--- src/rtl/mat2_pkg.sv ---
// Shared op codes and width helpers for the 2x2 signed matrix arithmetic unit.
package mat2_pkg;

    localparam logic [1:0] OP_ADD = 2'b00;
    localparam logic [1:0] OP_DET = 2'b01;
    localparam logic [1:0] OP_INV = 2'b10;
    localparam logic [1:0] OP_SUB = 2'b11;

    localparam int W_DEF = 4;

    // Products need 2W bits; one extra bit keeps their difference exact.
    function automatic int rw_width(input int w);
        return 2 * w + 1;
    endfunction

endpackage

--- src/rtl/mat2_det_core.sv ---
// Two-stage determinant shared by DET and INV: registered cross products,
// then a registered difference.
module mat2_det_core
    import mat2_pkg::*;
#(
    parameter int W = W_DEF,
    localparam int RW = rw_width(W),
    localparam int PW = 2 * W
) (
    input  logic          clk,
    input  logic          rst_n,
    input  logic          en1,
    input  logic          en2,
    input  logic [W-1:0]  a11,
    input  logic [W-1:0]  a12,
    input  logic [W-1:0]  a21,
    input  logic [W-1:0]  a22,
    output logic [RW-1:0] det
);

    logic signed [PW-1:0] p_main;
    logic signed [PW-1:0] p_anti;

    always_ff @(posedge clk or negedge rst_n) begin
        if (!rst_n) begin
            p_main <= '0;
            p_anti <= '0;
        end else if (en1) begin
            p_main <= PW'($signed(a11)) * PW'($signed(a22));
            p_anti <= PW'($signed(a12)) * PW'($signed(a21));
        end
    end

    always_ff @(posedge clk or negedge rst_n) begin
        if (!rst_n) begin
            det <= '0;
        end else if (en2) begin
            det <= RW'(p_main) - RW'(p_anti);
        end
    end

endmodule

--- src/rtl/mat2_arith_unit.sv ---
// Pipelined 2x2 signed matrix add / determinant / scaled-inverse unit.
// Define MAT2_SUB_EN to make op 11 an element-wise subtract; otherwise op 11 reports err.
module mat2_arith_unit
    import mat2_pkg::*;
#(
    parameter int W = W_DEF,
    localparam int RW = rw_width(W)
) (
    input  logic          clk,
    input  logic          rst_n,
    input  logic          in_valid,
    input  logic [1:0]    op,
    input  logic [W-1:0]  a11,
    input  logic [W-1:0]  a12,
    input  logic [W-1:0]  a21,
    input  logic [W-1:0]  a22,
    input  logic [W-1:0]  b11,
    input  logic [W-1:0]  b12,
    input  logic [W-1:0]  b21,
    input  logic [W-1:0]  b22,
    output logic          out_valid,
    output logic [RW-1:0] r11,
    output logic [RW-1:0] r12,
    output logic [RW-1:0] r21,
    output logic [RW-1:0] r22,
    output logic [RW-1:0] det,
    output logic          singular,
    output logic          err
);

    logic signed [RW-1:0] ea [4];
    logic signed [RW-1:0] eb [4];
    logic signed [RW-1:0] sum1 [4];
    logic signed [RW-1:0] adj1 [4];
`ifdef MAT2_SUB_EN
    logic signed [RW-1:0] diff1 [4];
`endif
    logic signed [RW-1:0] cand_sel [4];
    logic signed [RW-1:0] cand2 [4];
    logic signed [RW-1:0] res_n [4];
    logic [RW-1:0]        det_full;
    logic [RW-1:0]        det_n;
    logic                 sing_n;
    logic                 err_n;
    logic                 v1, v2;
    logic [1:0]           op1, op2;

    assign ea[0] = RW'($signed(a11));
    assign ea[1] = RW'($signed(a12));
    assign ea[2] = RW'($signed(a21));
    assign ea[3] = RW'($signed(a22));
    assign eb[0] = RW'($signed(b11));
    assign eb[1] = RW'($signed(b12));
    assign eb[2] = RW'($signed(b21));
    assign eb[3] = RW'($signed(b22));

    // Widening before negation keeps -(-2^(W-1)) exact.
    always_ff @(posedge clk or negedge rst_n) begin
        if (!rst_n) begin
            v1  <= 1'b0;
            op1 <= OP_ADD;
            for (int i = 0; i < 4; i++) begin
                sum1[i] <= '0;
                adj1[i] <= '0;
`ifdef MAT2_SUB_EN
                diff1[i] <= '0;
`endif
            end
        end else begin
            v1 <= in_valid;
            if (in_valid) begin
                op1 <= op;
                for (int i = 0; i < 4; i++) begin
                    sum1[i] <= ea[i] + eb[i];
`ifdef MAT2_SUB_EN
                    diff1[i] <= ea[i] - eb[i];
`endif
                end
                adj1[0] <= ea[3];
                adj1[1] <= -ea[1];
                adj1[2] <= -ea[2];
                adj1[3] <= ea[0];
            end
        end
    end

    mat2_det_core #(.W(W)) u_det (
        .clk  (clk),
        .rst_n(rst_n),
        .en1  (in_valid),
        .en2  (v1),
        .a11  (a11),
        .a12  (a12),
        .a21  (a21),
        .a22  (a22),
        .det  (det_full)
    );

    always_comb begin
        cand_sel = '{default: '0};
        case (op1)
            OP_ADD:  cand_sel = sum1;
            OP_INV:  cand_sel = adj1;
`ifdef MAT2_SUB_EN
            OP_SUB:  cand_sel = diff1;
`endif
            default: cand_sel = '{default: '0};
        endcase
    end

    always_ff @(posedge clk or negedge rst_n) begin
        if (!rst_n) begin
            v2    <= 1'b0;
            op2   <= OP_ADD;
            cand2 <= '{default: '0};
        end else begin
            v2 <= v1;
            if (v1) begin
                op2   <= op1;
                cand2 <= cand_sel;
            end
        end
    end

    // The singular test needs the finished determinant, so it lands in the output stage.
    always_comb begin
        res_n  = '{default: '0};
        det_n  = '0;
        sing_n = 1'b0;
        err_n  = 1'b0;
        case (op2)
            OP_ADD: res_n = cand2;
            OP_DET: det_n = det_full;
            OP_INV: begin
                det_n = det_full;
                if (det_full == '0) begin
                    sing_n = 1'b1;
                end else begin
                    res_n = cand2;
                end
            end
            OP_SUB: begin
`ifdef MAT2_SUB_EN
                res_n = cand2;
`else
                err_n = 1'b1;
`endif
            end
        endcase
    end

    always_ff @(posedge clk or negedge rst_n) begin
        if (!rst_n) begin
            out_valid <= 1'b0;
            r11       <= '0;
            r12       <= '0;
            r21       <= '0;
            r22       <= '0;
            det       <= '0;
            singular  <= 1'b0;
            err       <= 1'b0;
        end else begin
            out_valid <= v2;
            if (v2) begin
                r11      <= res_n[0];
                r12      <= res_n[1];
                r21      <= res_n[2];
                r22      <= res_n[3];
                det      <= det_n;
                singular <= sing_n;
                err      <= err_n;
            end
        end
    end

endmodule

--- config.mk ---
export PLATFORM = ihp-sg13g2
export DESIGN_NAME = mat2_arith_unit
export DESIGN_NICKNAME = d
export VERILOG_FILES = /design/src/rtl/mat2_pkg.sv /design/src/rtl/mat2_det_core.sv /design/src/rtl/mat2_arith_unit.sv
export SDC_FILE = /design/constraint.sdc
export NUM_CORES = 1
export LEC_CHECK = 0
export BUFFER_PORTS_ARGS = -buffer_cell sg13g2_buf_2
export CORE_MARGIN = 20
export CORE_UTILIZATION = 35
export CTS_BUF_LIST = sg13g2_buf_8
export CTS_CLUSTER_DIAMETER = 30
export DETAILED_ROUTE_END_ITERATION = 8
export HOLD_SLACK_MARGIN = 0.02
export MAX_ROUTING_LAYER = Metal4
export PLACE_DENSITY = 0.53
export SYNTH_ARGS = -nofsm -noshare
export SYNTH_HDL_FRONTEND = slang
export SYNTH_SLANG_ARGS = --single-unit
--- constraint.sdc ---
create_clock -name clk -period 1.3 [get_ports clk]
set_input_delay 0 -clock clk [delete_from_list [all_inputs] [get_ports clk]]
set_output_delay 0 -clock clk [all_outputs]
set_load 0.03 [all_outputs]
* Word level (Yosys, flattened, before mapping)
Index checks and enable logic that the tools add are counted.
Word-level totals: flip-flop bits (word level) 177, bits of input ports 37, output and inout bits 48, word-level logic and storage cells 51
Operators by class: $add $sub $neg 7, multipliers 2, equal/unequal tests 4, mux-type cells 7, reduce and logical (&&, ||, !) cells 4
Operators with widths (number):
- one-hot mux 36 bit (2 select lines) | 2
- two-way mux 36 bit | 1
- adder 4 x 4 -> 5 bit | 4
- negation 4 -> 9 bit | 2
- multiplier 4 x 4 -> 8 bit | 2
- zero test 9 bit | 1
- two-way mux 9 bit | 1
- subtractor 8 x 8 -> 9 bit | 1
- == test 2 bit, second input constant | 3
- zero test 2 bit | 2
- two-way mux 1 bit | 3
- == test 2 x 1 -> 1 bit, second input constant | 1
- OR reduction 2 bit | 1

* Depth between registers and ports, before layout
Gate-level depths: netlist (run 1).
word-level depth 3, gate-level depth with buffers 12, gate-level depth less buffers 8

* Hierarchy
Synthesis (run 1) repeated with hierarchy kept, for this count alone.
Unflattened totals: cells, all modules 896, area, all modules 13926.5 µm²
By module, submodules not included:
- mat2_arith_unit | instances 1, cells an instance 479, area each 8688.7 µm², sequential area each 4898.9 µm²
- mat2_det_core | instances 1, cells an instance 417, area each 5237.8 µm², sequential area each 1224.7 µm²

* Least setup slack after synthesis (run 1)
No wires, ideal clock.
kind input-to-reg, start input port a21[1], end register u_det.p_anti[5], arrival 1.198 ns, required time 1.172 ns, path slack -0.027 ns, cell stages on the path 10, buffers on the path 2, cell sequence buf_8 -> buf_4 -> nand2b_1 -> a21oi_1 -> or4_1 -> nor4_2 -> nor4_1 -> a221oi_1 -> xnor2_1 -> a21oi_1
Between the ends: longest elaborated chain between the ends 1
RTL lines:
- start, declared | RTL line mat2_arith_unit.sv:15 | input logic [W-1:0] a21,
- multiplier 4 x 4 -> 8 bit | RTL line mat2_det_core.sv:30 | p_anti <= PW'($signed(a12)) * PW'($signed(a21));
- end signal, assigned | RTL line mat2_det_core.sv:30
- end, declared | RTL line mat2_det_core.sv:22 | logic signed [PW-1:0] p_anti;
Every way passes these cells. A chain may end at the register's enable or synchronous reset.

* Final worst setup path (run 1)
start register u_det.p_anti[0], end register u_det.det[7]
Between the ends: longest elaborated chain between the ends 1
RTL lines:
- subtractor 8 x 8 -> 9 bit | RTL line mat2_det_core.sv:38 | det <= RW'(p_main) - RW'(p_anti);
- end signal, assigned | RTL line mat2_det_core.sv:38
- end, declared | RTL line mat2_det_core.sv:18 | output logic [RW-1:0] det
Every way passes these cells.

==> results.yml, run 1 <==
power_and_ir_drop:
  power.total_uw: 12500
  internal_power_uw: 9820
  p_clk_share_pct: 32.2
  p_sw_uw: 2700
  powerDensity_mw_per_mm2: 758
  pwr-share-comb_pct: 17.1
  p_seq_share_pct: 50.7
  p_leak_uw: 1.36
  swShare_pct: 21.6
  irDropWorstVdd_mv: 10.1
grt:
  grt_pass1_vias: 6641
  grt_pass1_wl_mm: 42.3
  grt_max_degree: 17
  grt_remaining_overflow: 0
  grt.total_usage_pct: 8.92
  antenna_found_initial: 0
timing:
  fin_crit_sh_pct: 96.2
  fmax_mhz: 799
  skew_ns: 0.00529
  tightest_slew_ns: 0.298
  hold_viol: 0
  setup_viol: 0
  min_period_ns: 1.25
  slew_violations: 0
  drv_fanout: 1
  grt_setup_unrepaired: "true"
  relSlewSlack_pct: 88.1
floorplanning:
  nWellTaps: 0
  initial_core_util_pct: 36.2
  chipWidth_um: 235
  core_region_area_mm2: 0.0368
  ios: 85
  dieHeight_um: 235
  die-area_mm2: 0.0553
  rows: 50
synth:
  synthCells: 850
  synth_area_leader_cell: "dfrbpq_1"
  netlist_area_mm2: 0.0133
  syn-num-nets: 887
  synth_top_area_share_pct: 45.9
  synth_ff_type: "dfrbpq_1"
  synth_area_leaders: "dfrbpq_1 46%, xnor2_1 7.0%, mux2_1 5.7%"
  yosysSeqAreaShare_pct: 45.9
  ys_warn_count: 1
  syn_avg_cell_area_um2: 15.7
  synth_seq_cells: 125
  synth.distinct_cells: 32
setup_path:
  cp-start-kind: "register"
  cp_max_fo: 3
  required_ns: 1.48
  path_class: "register to register"
  worst_ep_arrival_time_ns: 1.43
  cp-end-kind: "register"
clock_tree:
  tritoncts.num_buffers: 49
  htree_num_levels: 5
  clk_path_buf_depth: 3
  clock_latency_ns: 0.29
  cts_sinks: 125
  cts-root-buf: "buf_8"
  path_clk_slew_ns: 0.02
  cts_tree: "done"
flow_run:
  maxCapViolations: 0
placement:
  gp_congestion: 0.602
  placed_cell_area_mm2: 0.0150
  io_buffers: 84
  dpl.hpwl_mm: 21.0
routing:
  drtPass1Iterations: 4
  drtIter0Drc: 230
  wl_per_cell_um: 23.6
  vias: 6390
  drtAntennaViolNets: 0
  drt-vias-per-instance: 5.69
  wl_mm: 26.5
  drc: 0
final_layout:
  syn2layout_area_growth_pct: 23.8
  fin_util_pct: 44.8
  final_area_mm2: 0.0165
  final_nets: 1159
  drive_gt1_share_pct: 16.5
  num_antenna_cells: 0
outcome:
  status: "finished with violations"
  violations: "max-fanout violations"
worst_hold_path:
  hold_class: "input pin to register"
==> layer usage <==
layer | track usage, % | part of all wire, % | vias up | wire length [µm]
Metal4 | 0 | 1.2 | 0 | 331
Metal3 | 10.8 | 46 | 74 | 12300
Metal2 | 15.4 | 53 | 2796 | 13900
Metal5 | - | 0 | - | 0
Metal1 | - | - | 3520 | -
==> cell families (layout without fill, tap and decap cells) <==
logic type | count (synthesis) | count (layout) | synth area share, %
buffers and inverters | 143 | 416 | 7.70
flip-flops | 125 | 125 | 45.9
multiplexers | 42 | 42 | 5.72
XOR/XNOR | 73 | 73 | 7.95
AO/OA/AOI/OAI | 207 | 207 | 15.4
AND/OR/NAND/NOR | 260 | 260 | 17.2
==> per-stage QoR <==
stage               cells  TNS [ns]  worst slack [ns]  hold WS (ns)
CTS                  1119         0           0.00208        0.0342
global placement     1053    -0.313           -0.0895         0.204
floorplan             850         0           0.00772        0.0322
global route         1123   -0.0500           -0.0305        0.0337
finish               1123         0            0.0488        0.0477
detailed placement   1053    -0.393            -0.114         0.202
==> Yosys cell counts, drive strengths merged (9+ instances only) <==
| master | number |
|---|---|
| nand2 | 46 |
| nor2b | 32 |
| a21o | 14 |
| a221oi | 10 |
| inv | 63 |
| nor3 | 16 |
| buf | 80 |
| nand4 | 10 |
| a22oi | 42 |
| nand3 | 19 |
| xnor2 | 64 |
| nand2b | 38 |
| a21oi | 73 |
| nor2 | 54 |
| dfrbpq | 125 |
| mux2 | 42 |
| and2 | 20 |
| o21ai | 68 |
| xor2 | 9 |
==> power by group through the flow <==
stage / registers, µW / logic, µW / clock network (µW)
2_1_floorplan: 6440 / 1260 / 0
3_3_place_gp: 6380 / 2090 / 0
3_5_place_dp: 6380 / 2110 / 0
4_1_cts: 6350 / 2160 / 4080
5_1_grt: 6420 / 2390 / 4270
6_report: 6340 / 2140 / 4030
==> final timing paths <==
path                            startpoint           end  slack, ns  depth (start not counted)
max                        u_det.p_anti[0]  u_det.det[7]       0.05                         10
min                                 b11[1]      sum1[28]       0.05                          4
max reg2reg                u_det.p_anti[0]  u_det.det[7]       0.05                         10
min reg2reg                             v2     out_valid       0.24                          0
max in group asynchronous            rst_n      sum1[20]       0.84                          3
min in group asynchronous            rst_n      sum1[12]       0.09                          2
==> cells in the final DEF, fill, tap and decap left out, types with 2 or more instances in the layout <==
cell | Yosys | layout
a21o_1 | 14 | 14
a21oi_1 | 73 | 72
a221oi_1 | 10 | 10
a22oi_1 | 42 | 42
and2_1 | 20 | 19
and3_1 | 2 | 2
and4_1 | 4 | 4
buf_1 | 65 | 168
buf_2 | 10 | 109
buf_4 | 2 | 4
buf_8 | 2 | 56
dfrbpq_1 | 125 | 121
dfrbpq_2 | 0 | 4
dlygate4sd3_1 | 0 | 13
inv_1 | 63 | 66
mux2_1 | 42 | 42
nand2_1 | 43 | 42
nand2_2 | 3 | 4
nand2b_1 | 38 | 37
nand3_1 | 19 | 19
nand3b_1 | 4 | 4
nand4_1 | 10 | 10
nor2_1 | 54 | 54
nor2b_1 | 32 | 29
nor2b_2 | 0 | 3
nor3_1 | 16 | 16
nor4_1 | 6 | 5
nor4_2 | 1 | 2
o21ai_1 | 68 | 68
or2_1 | 3 | 3
or4_1 | 4 | 4
xnor2_1 | 64 | 64
xor2_1 | 9 | 9
==> flip-flops by register name (all words and copies together), names as in the netlist <==
name          cells
cand2            22
sum1             20
adj1             18
det               9
u_det.det         9
u_det.p_anti      8
u_det.p_main      8
r12               6
r21               6
r11               5
r22               5
op1               2
op2               2
err               1
out_valid         1
singular          1
v1                1
v2                1
==> final cells by class <==
type,count,area (µm²)
Clock buffer,49,1160
Clock inverter,3,16.3
Fill cell,2288,20300
Inverter,63,343
Multi-Input combinational cell,582,6220
Sequential cell,125,6130
Timing Repair Buffer,301,2640
==> worst max-delay path, cell delays in order (launching register included) <==
cell,delay [ns]
dfrbpq_2,0.18
nor2b_2,0.12
a21oi_2,0.08
a221oi_1,0.14
buf_2,0.12
nor2_1,0.03
a21oi_1,0.07
nand3b_1,0.08
buf_4,0.10
xnor2_1,0.10
mux2_1,0.11
==> what timing repair did <==
| item | 4_1_cts | 5_1_grt |
|---|---|---|
| resized for setup | 0 | 12 |
| hold buffers | 13 | 0 |
| endpoints found under the hold margin | 13 | 0 |
| setup buffers | 1 | 4 |
| pin swaps | 0 | 6 |
| setup endpoints to repair | 1 | 13 |
Note: power is estimated with default switching activity, not from simulation.
==> run 2: changes to the inputs <==
--- a/config.mk
+++ b/config.mk
@@ -7,13 +7,13 @@
 export LEC_CHECK = 0
 export BUFFER_PORTS_ARGS = -buffer_cell sg13g2_buf_2
 export CORE_MARGIN = 20
-export CORE_UTILIZATION = 35
+export CORE_UTILIZATION = 30
 export CTS_BUF_LIST = sg13g2_buf_8
 export CTS_CLUSTER_DIAMETER = 30
 export DETAILED_ROUTE_END_ITERATION = 8
 export HOLD_SLACK_MARGIN = 0.02
 export MAX_ROUTING_LAYER = Metal4
-export PLACE_DENSITY = 0.53
+export PLACE_DENSITY = 0.45
 export SYNTH_ARGS = -nofsm -noshare
 export SYNTH_HDL_FRONTEND = slang
 export SYNTH_SLANG_ARGS = --single-unit
==> constraint.sdc (replaced) <==
create_clock -name clk -period 1.49 [get_ports clk]
set_input_delay 0.298 -clock clk [delete_from_list [all_inputs] [get_ports clk]]
set_output_delay 0.298 -clock clk [all_outputs]
set_load 0.03 [all_outputs]
==> run 2 against run 1 <==
Against the previous run:
- the flow still finishes with violations (max-fanout violations)
- final cell count increased by 0.89%
- sequential share of layout area increased by 0.13 points
- hold slack improved by 0.15 ns
- critical path type is now input pin to register
==> results.yml, run 2 (synthesis gave the netlist of run 1 again) <==
timing:
  tightest_slew_ns: 0.239
  fmax_mhz: 750
  fin_crit_sh_pct: 89.5
  slew_violations: 0
  timing.final.ws_setup_ns: 0.156
  hold_viol: 0
  relSlewSlack_pct: 90.5
  min_period_ns: 1.33
  grt_setup_unrepaired: "false"
  skew_ns: 0.00356
  setup_viol: 0
  tns_ns: 0
  drv_fanout: 1
final_layout:
  final_cell_mix: "182 x buf_1, 125 x dfrbpq_1, 117 x buf_2"
  stdcell_count: 1133
  syn2layout_area_growth_pct: 23.3
  regMostFlops: "cand2"
  largest_reg_flops: 22
  n_fill_cell: 2847
  final_nets: 1169
  multi_input_area_mm2: 0.00619
  drive_gt1_share_pct: 16.2
  num_antenna_cells: 0
  seq_area_mm2: 0.00612
  final_common_cell: "buf_1"
  top_regs: "cand2 (22), sum1 (20), adj1 (18)"
floorplanning:
  die-area_mm2: 0.0629
  nWellTaps: 0
  chipWidth_um: 251
  dieHeight_um: 251
  rows: 55
  ios: 85
  core_region_area_mm2: 0.0437
  initial_core_util_pct: 30.5
routing:
  wl_per_cell_um: 24.0
  vias: 6366
  drc: 0
  wl_mm: 27.2
  drt-vias-per-instance: 5.62
  drtIter0Drc: 195
  drtPass1Iterations: 4
  drtAntennaViolNets: 0
clock_tree:
  cts_setup_buffers: 0
  cts-root-buf: "buf_8"
  htree_num_levels: 5
  cts_tree: "done"
  cts_resized: 0
  cts_sinks: 125
  hold_buffers: 0
  clk_path_buf_depth: 3
  path_clk_slew_ns: 0.02
  clock_latency_ns: 0.30
  tritoncts.num_buffers: 49
setup_path:
  worst_ep_arrival_time_ns: 1.51
  cp_max_fo: 8
  cp-start-kind: "input pin"
  cp-end-kind: "register"
  path_class: "input pin to register"
  required_ns: 1.67
grt:
  grt_max_degree: 17
  grt_pass1_wl_mm: 42.9
  grt_pass1_vias: 6776
  antenna_found_initial: 0
  grt.total_usage_pct: 8.07
  grt_remaining_overflow: 0
placement:
  dpl.hpwl_mm: 21.7
  gp_congestion: 0.595
  dp_slack_ns: -0.159
  place_inst: 1081
  io_buffers: 84
outcome:
  status: "finished with violations"
  violations: "max-fanout violations"
flow_run:
  maxCapViolations: 0
worst_hold_path:
  hold_class: "input pin to register"
power_and_ir_drop:
  irDropWorstVdd_mv: 8.55
  p_leak_uw: 1.79
  powerDensity_mw_per_mm2: 660
==> run 2: cell count changes in the layout (fill, tap and decap cells not counted), moves of 2 or more <==
cell,delta
buf_1,+14
buf_8,-2
dfrbpq_1,+4
buf_4,+3
nor2b_1,+3
buf_2,+8
dfrbpq_2,-4
nor2b_2,-3
dlygate4sd3_1,-13
==> run 2: routing by layer <==
| layer | vias to the layer above | GRT usage [%] | wire (µm) |
|---|---|---|---|
| Metal5 | - | - | 0 |
| Metal1 | 3530 | - | - |
| Metal3 | 38 | 10.0 | 12800 |
| Metal2 | 2798 | 13.6 | 14100 |
| Metal4 | 0 | 0 | 196 |
==> run 2: stage by stage <==
step	instance area, µm²	hold WS [ns]	total power (µW)	util [%]
floorplan	13400	0.208	6730	-
global placement	15300	0.220	7390	34.9
detailed placement	15300	0.219	7400	34.9
CTS	16400	0.183	10900	37.6
global route	16400	0.171	11300	37.6
finish	16400	0.201	10800	37.6
==> run 2: critical path, cell delays in order <==
cell,delay (ns)
buf_2,0.09
buf_1,0.08
buf_1,0.10
nand2_1,0.06
a21oi_1,0.11
or2_1,0.16
nor4_1,0.13
a221oi_1,0.11
and3_1,0.13
or4_1,0.21
nand3_1,0.04
==> run 2: path summary, 6_finish.rpt <==
check / startpoint / to / slack [ns] / cells past startpoint
worst max-delay path: a21[1] / u_det.p_anti[6] / 0.16 / 11
worst min-delay path: op[1] / op1[1] / 0.20 / 2
worst max register to register: u_det.p_anti[2] / u_det.det[7] / 0.20 / 9
worst min register to register: v2 / out_valid / 0.23 / 0
max in group asynchronous: rst_n / sum1[0] / 0.79 / 3
min in group asynchronous: rst_n / cand2[21] / 0.27 / 1
==> run 2: cell type report <==
| cell class | instances | share of cell area (%) |
|---|---|---|
| inverters | 63 | 2.09 |
| clock buffers | 49 | 7.03 |
| repair buffers | 311 | 15.8 |
| multi-input cells | 582 | 37.7 |
| flip-flops and latches | 125 | 37.3 |
| clock inverters | 3 | 0.0994 |
==> run 2: where the power goes <==
part | internal, µW | switching [µW]
clock network | 2400 | 1110
logic | 836 | 950
registers | 5280 | 265
